[config.mk]
export PLATFORM = ihp-sg13g2
export DESIGN_NAME = ks_adder_flat
export DESIGN_NICKNAME = d
export VERILOG_FILES = /design/src/rtl/ks_adder_if.sv /design/src/rtl/ks_adder.sv /design/src/flat_wrapper.sv
export SDC_FILE = /design/constraint.sdc
export NUM_CORES = 1
export LEC_CHECK = 0
export BUFFER_PORTS_ARGS = -buffer_cell sg13g2_buf_1
export CAP_MARGIN = 10
export CORE_AREA = 20 20 94 97
export DETAILED_ROUTE_END_ITERATION = 10
export DIE_AREA = 0 0 114 117
export PLACE_DENSITY_LB_ADDON = 0.25
export SYNTH_ARGS = -nofsm -noshare
export SYNTH_HDL_FRONTEND = slang
export SYNTH_SLANG_ARGS = --single-unit
export TNS_END_PERCENT = 20
[constraint.sdc]
create_clock -name clk -period 1.6 [get_ports clk]
set_input_delay 0 -clock clk [delete_from_list [all_inputs] [get_ports clk]]
set_output_delay 0 -clock clk [all_outputs]
set_load 0.005 [all_outputs]
[src/rtl/ks_adder_if.sv]
// Operand/result bundle for the ks_adder stage.
// master drives the operands and reads the registered result; slave is the adder.
interface ks_adder_if #(
  parameter int WIDTH = 16
);
  logic [WIDTH-1:0] A;
  logic [WIDTH-1:0] B;
  logic             Cin;
  logic [WIDTH-1:0] Sum;
  logic             Cout;

  modport master (
    output A,
    output B,
    output Cin,
    input  Sum,
    input  Cout
  );

  modport slave (
    input  A,
    input  B,
    input  Cin,
    output Sum,
    output Cout
  );
endinterface

[src/rtl/ks_adder.sv]
// Registered Kogge-Stone parallel-prefix adder: {Cout, Sum} = A + B + Cin.
// The carry-in is folded into bit 0 as a generate so the prefix tree yields
// every carry directly. The result is captured in an output register
// (1-cycle latency).
// Optional feature: define KS_INPUT_REG_EN to add an operand register stage
// ahead of the prefix tree (2-cycle latency).
module ks_adder #(
  parameter int WIDTH = 16
) (
  input  logic      clk,
  input  logic      rst_n,
  ks_adder_if.slave bus
);

  localparam int LEVELS = $clog2(WIDTH);

  logic [WIDTH-1:0] a_p0;
  logic [WIDTH-1:0] b_p0;
  logic             cin_p0;
  logic [WIDTH:0]   res_p0;
  logic [WIDTH-1:0] sum_p1;
  logic             cout_p1;

  // Kogge-Stone prefix tree. Returns {carry_out, sum}.
  // Bit 0 group covers position -1 (Cin), so its group-propagate is 0.
  // Cells whose span already reaches bit 0 are gray: they update G only,
  // because their P is never consumed by a later level.
  function automatic logic [WIDTH:0] ks_add(input logic [WIDTH-1:0] a,
                                            input logic [WIDTH-1:0] b,
                                            input logic             cin);
    logic [WIDTH-1:0] pre;
    logic [WIDTH-1:0] gk;
    logic [WIDTH-1:0] pk;
    logic [WIDTH-1:0] gn;
    logic [WIDTH-1:0] pn;
    logic [WIDTH:0]   c;
    pre   = a ^ b;
    gk    = a & b;
    gk[0] = gk[0] | (pre[0] & cin);
    pk    = pre;
    pk[0] = 1'b0;
    for (int k = 0; k < LEVELS; k++) begin
      gn = gk;
      pn = pk;
      for (int i = (1 << k); i < WIDTH; i++) begin
        gn[i] = gk[i] | (pk[i] & gk[i - (1 << k)]);
        if (i >= (2 << k)) begin
          pn[i] = pk[i] & pk[i - (1 << k)];
        end
      end
      gk = gn;
      pk = pn;
    end
    c = {gk, cin};
    return {c[WIDTH], pre ^ c[WIDTH-1:0]};
  endfunction

`ifdef KS_INPUT_REG_EN
  // ---- stage p0: operand register ----
  // Capture operands ahead of the prefix tree; cleared with reset.
  always_ff @(posedge clk or negedge rst_n) begin
    if (!rst_n) begin
      a_p0   <= '0;
      b_p0   <= '0;
      cin_p0 <= 1'b0;
    end else begin
      a_p0   <= bus.A;
      b_p0   <= bus.B;
      cin_p0 <= bus.Cin;
    end
  end
`else
  // ---- stage p0: operands feed the prefix tree directly ----
  assign a_p0   = bus.A;
  assign b_p0   = bus.B;
  assign cin_p0 = bus.Cin;
`endif

  assign res_p0 = ks_add(a_p0, b_p0, cin_p0);

  // ---- stage p1: result register ----
  // Capture sum and carry-out every cycle; reset discards any in-flight result.
  always_ff @(posedge clk or negedge rst_n) begin
    if (!rst_n) begin
      sum_p1  <= '0;
      cout_p1 <= 1'b0;
    end else begin
      sum_p1  <= res_p0[WIDTH-1:0];
      cout_p1 <= res_p0[WIDTH];
    end
  end

  assign bus.Sum  = sum_p1;
  assign bus.Cout = cout_p1;

endmodule

[src/flat_wrapper.sv]
// flat-port wrapper written by rule: the top's interface ports become plain ports
module ks_adder_flat 
#(
  parameter int WIDTH = 16
)
  (clk, rst_n, bus_A, bus_B, bus_Cin, bus_Sum, bus_Cout);
  ks_adder_if #(.WIDTH(WIDTH)) bus_i ();
  input  logic clk;
  input  logic rst_n;
  input wire logic [$bits(bus_i.A)-1:0] bus_A;
  input wire logic [$bits(bus_i.B)-1:0] bus_B;
  input wire logic [$bits(bus_i.Cin)-1:0] bus_Cin;
  output wire logic [$bits(bus_i.Sum)-1:0] bus_Sum;
  output wire logic [$bits(bus_i.Cout)-1:0] bus_Cout;
  assign bus_i.A = bus_A;
  assign bus_i.B = bus_B;
  assign bus_i.Cin = bus_Cin;
  assign bus_Sum = bus_i.Sum;
  assign bus_Cout = bus_i.Cout;
  ks_adder #(.WIDTH(WIDTH)) u_core (.clk(clk), .rst_n(rst_n), .bus(bus_i));
endmodule
## Yosys cells after proc, flatten, opt, wreduce, memory -nomap -nowiden

Index checks and enable logic that the tools add are counted.

- Bits of input ports: 35
- Bits in registers: 17
- Word-level logic and storage cells: 139

- Bitwise operators: 137

Operators by type and width:

| operator | count |
|---|---|
| 1-bit bitwise AND | 84 |
| 1-bit OR | 50 |
| 16-bit bitwise XOR | 2 |
| 16-bit bitwise AND | 1 |

## Depth between registers and ports, before layout

- Depth after elaboration: 11
- Depth in mapped cells: 8
- Depth with buffers taken out: 8

## Worst setup path before layout

OpenSTA, ideal clock, no wires.

- Kind: input port to flip-flop
- Start: in bus_B[4]
- End: reg u_core.sum_p1[15], in the netlist u_core.bus.Sum[15]
- Path buffers: 0
- Required time: 1.474 ns
- Data arrival time: 0.989 ns
- Path slack: 0.485 ns
- Setup time: 0.126 ns
- Stages: 8
- Path through: a22oi_1 > and3_1 > a22oi_1 > and2_2 > a221oi_1 > nor2_2 > o21ai_1 > xnor2_1

- Word-level cells in the longest chain between the ends: 9
- Elaborated cells between the ends (all ways): 13
- Those cells by class: 13 x bitwise

RTL lines:

| what | line | RTL |
|---|---|---|
| from (decl) | flat_wrapper.sv:11 | `input wire logic [$bits(bus_i.B)-1:0] bus_B;` |
| 16-bit bitwise XOR | ks_adder.sv:37 | `pre = a ^ b;` |
| 1-bit bitwise AND | ks_adder.sv:46 | `gn[i] = gk[i] \| (pk[i] & gk[i - (1 << k)]);` |
| 1-bit OR | ks_adder.sv:46 |  |
| 1-bit bitwise AND | ks_adder.sv:46 |  |
| 1-bit OR | ks_adder.sv:46 |  |
| 1-bit OR (*) | ks_adder.sv:46 |  |
| 1-bit bitwise AND (*) | ks_adder.sv:46 |  |
| 1-bit OR (*) | ks_adder.sv:46 |  |
| 16-bit bitwise XOR (*) | ks_adder.sv:55 | `return {c[WIDTH], pre ^ c[WIDTH-1:0]};` |
| via u_core.res_p0[15] | ks_adder.sv:20 | `logic [WIDTH:0] res_p0;` |
| to (signal assigned) | ks_adder.sv:88 | `sum_p1 <= res_p0[WIDTH-1:0];` |
| to (decl) | ks_adder.sv:21 | `logic [WIDTH-1:0] sum_p1;` |

The timed path passes the listed nets; every way through them passes the cells marked *.

## Worst setup path in the final report

- Start: in bus_A[0]
- End: reg u_core.sum_p1[15], in the netlist u_core.bus.Sum[15]

- Word-level cells in the longest chain between the ends: 10
- Elaborated cells between the ends (all ways): 11
- Those cells by class: 11 x bitwise

RTL lines:

| what | line | RTL |
|---|---|---|
| from (decl) | flat_wrapper.sv:10 | `input wire logic [$bits(bus_i.A)-1:0] bus_A;` |
| 16-bit bitwise XOR | ks_adder.sv:37 |  |
| 1-bit bitwise AND | ks_adder.sv:39 | `gk[0] = gk[0] \| (pre[0] & cin);` |
| 1-bit OR (*) | ks_adder.sv:39 |  |
| 1-bit bitwise AND (*) | ks_adder.sv:46 |  |
| 1-bit OR (*) | ks_adder.sv:46 |  |
| 1-bit bitwise AND (*) | ks_adder.sv:46 |  |
| 1-bit OR (*) | ks_adder.sv:46 |  |
| 1-bit bitwise AND (*) | ks_adder.sv:46 |  |
| 1-bit OR (*) | ks_adder.sv:46 |  |
| 16-bit bitwise XOR (*) | ks_adder.sv:55 |  |
| via u_core.res_p0[15] | ks_adder.sv:20 |  |

Marked as above.

==> flow_summary.json <==
{
  "status": "finished clean",
  "fmax_ghz": 0.670,
  "drv_cap": 0,
  "dr.pass1.iters": 4,
  "setup_violations": 0,
  "end_kind": "register",
  "die_x_um": 114,
  "regArea_um2": 833,
  "wl_metal2_um": 2790,
  "cellPowerDensity_mw_per_mm2": 440,
  "route.detailed.drc": 0,
  "synth_cells": 144,
  "grt_use_total_pct": 4.83,
  "grt_start_max_net_pins": 9,
  "ir_drop_mv": 3.30,
  "hold_viol": 0,
  "path_class": "input pin to register",
  "io_pins": 52,
  "path_clk_slew_ps": 40,
  "drtIter0Drc": 51,
  "ys_ff_latch": 17,
  "dpl.hpwl_um": 3920,
  "synth_most_common_cell": "xnor2_1",
  "synth-warning-count": 1,
  "grt_pass1_wl_um": 6880,
  "grt_pass1_vias": 1087,
  "multi_input_comb_area_mm2": 0.00125,
  "viasPerCell": 5.30,
  "core_mm2": 0.00527,
  "portBuffers": 51,
  "worst_pin_slew_ps": 225,
  "antenna_found_initial": 0,
  "taps": 0,
  "drt-total-wl_um": 4460,
  "ant_nets": 0,
  "post_dp_cell_area_mm2": 0.00251,
  "p_leak_nw": 174,
  "stdcell_area_mm2": 0.00262,
  "via_count": 1098,
  "drive_above_1_share_pct": 3.86,
  "gp_congestion": 0.520,
  "num_rows": 19,
  "drv_fanout": 0,
  "synth_nets": 179,
  "critPathSlowestCell": "dlygate4sd3_1",
  "die_y_um": 117,
  "cts_root_buf": "buf_4",
  "cp.required_ps": 1660,
  "hp-class": "input pin to register",
  "clock_path_buffers": 2,
  "wl_metal3_um": 1630,
  "wl_per_cell_um": 21.5,
  "num-fill-cells": 331,
  "ys_seq_area_share_pct": 39.2,
  "fin_nets": 241,
  "cts_made_buffers": 5,
  "netlist.area_leader.share_pct": 39.2,
  "relSlewSlack_pct": 91.0,
  "finalMaxSlewViolations": 0,
  "stdcell_count": 207,
  "synth_flop_cell": "dfrbpq_1",
  "cts_tree": "built",
  "hold_depth": 3,
  "htree_levels": 2,
  "finalCritPeriodShare_pct": 93.2,
  "yosys-top-cells-count": "xnor2_1, dfrbpq_1, nor2_1, nand2_1, o21ai_1",
  "cpPeakStageDelay_ps": 360,
  "metal4WireLength_um": 34,
  "ctsResizeCount": 0,
  "startpoint": "bus_A[0]",
  "yosysTopAreaCell": "dfrbpq_1",
  "synth_cell_types": 23,
  "critPathLaunchType": "input pin",
  "cts_sinks": 17,
  "syn_area_per_cell_um2": 14.8,
  "netlist_top_cells_area": "dfrbpq_1, xnor2_1, xor2_1",
  "globalRouteOverflowTotal": 0,
  "dieArea_mm2": 0.0133,
  "fin_crit_ps": 1490,
  "antennaDiodeCount": 0,
  "fin_util_pct": 49.7,
  "initial_core_util_pct": 40.3,
  "cp_max_fo": 5,
  "worstHoldStart": "bus_B[15]",
  "numPlacedInstances": 197,
  "crit_arrival_ps": 1550,
  "areaGrowthSynthToFinish_pct": 23.4,
  "path_cells": "dlygate4sd3_1 > buf_1 > a21oi_1 > or3_1 > a22oi_1 > and2_2 > a221oi_1 > nor2_2 > o21ai_1 > xnor2_1",
  "syn_area_mm2": 0.00212
}
[where the power goes]
part / switching (mW) / internal (mW)
clock network: 0.0992 / 0.120
registers: 0.0110 / 0.678
logic: 0.131 / 0.114
[registers in the layout (all words and copies together) (netlist names)]
| signal | flops |
|---|---|
| u_core.bus.Cout | 1 |
| u_core.bus.Sum | 16 |
[repair_timing]
| item | 4_1_cts | 5_1_grt |
|---|---|---|
| hold buffers | 1 | 0 |
| setup endpoints to repair | 0 | 2 |
| endpoints found under the hold margin | 1 | 0 |
| setup buffers | 0 | 1 |
[logic make-up (layout without fill, tap and decap cells)]
| family | after synthesis | after routing | share of synthesized area [%] |
|---|---|---|---|
| AOI/OAI and AO/OA | 32 | 32 | 14.9 |
| and+or+nand+nor | 56 | 56 | 22.3 |
| buffers and inverters | 7 | 70 | 1.79 |
| DFF | 17 | 17 | 39.2 |
| xor gates and xnor gates | 32 | 32 | 21.9 |
[worst max-delay path, delay by kind of cell]
family / cells / cell delay [ps]
simple gates: 3 / 380
xor+xnor: 1 / 120
buf+inv: 2 / 460
compound gates: 4 / 580
[per-layer routing]
metal	track usage [%]	vias to the layer above	share of wire, %
Metal2	13.3	465	63
Metal5	0	-	0
Metal3	6.71	6	37
Metal1	-	627	-
Metal4	0	0	0.76
[cells in the final DEF, fill, tap and decap left out, drive strengths merged]
cell / n
or2: 3
and3: 1
and2: 4
dlygate4sd3: 1
nand2b: 3
or3: 1
a22oi: 4
nor3: 4
xor2: 10
dfrbpq: 17
nor2: 17
a21o: 2
inv: 10
nand4: 3
nand2: 13
a21oi: 11
a221oi: 2
buf: 59
o21ai: 13
xnor2: 22
nand3: 5
nor2b: 2
[stage by stage]
step           hold slack, ps  setup WS, ps  setup TNS [ps]  power, mW
2_1_floorplan            83.5           485               0      0.824
3_3_place_gp              194           298               0      0.933
3_5_place_dp              190           206               0      0.942
4_1_cts                  25.4          62.1               0       1.17
5_1_grt                  20.7         -4.67           -7.19       1.22
6_report                 35.5           108               0       1.15
[layout make-up]
type	instances	area share (%)
Timing Repair Buffer	55	15.6
Inverter	7	1.45
Sequential cell	17	31.8
Clock buffer	5	2.77
Multi-Input combinational cell	120	47.8
Clock inverter	3	0.623
[worst paths after layout]
kind | endpoint | slack [ps]
setup / recovery | u_core.bus.Sum[15] | 110
hold / removal | u_core.bus.Cout | 40
max in group asynchronous | u_core.bus.Sum[3] | 1030
min in group asynchronous | u_core.bus.Sum[11] | 100
Note: power is estimated with default switching activity, not from simulation.
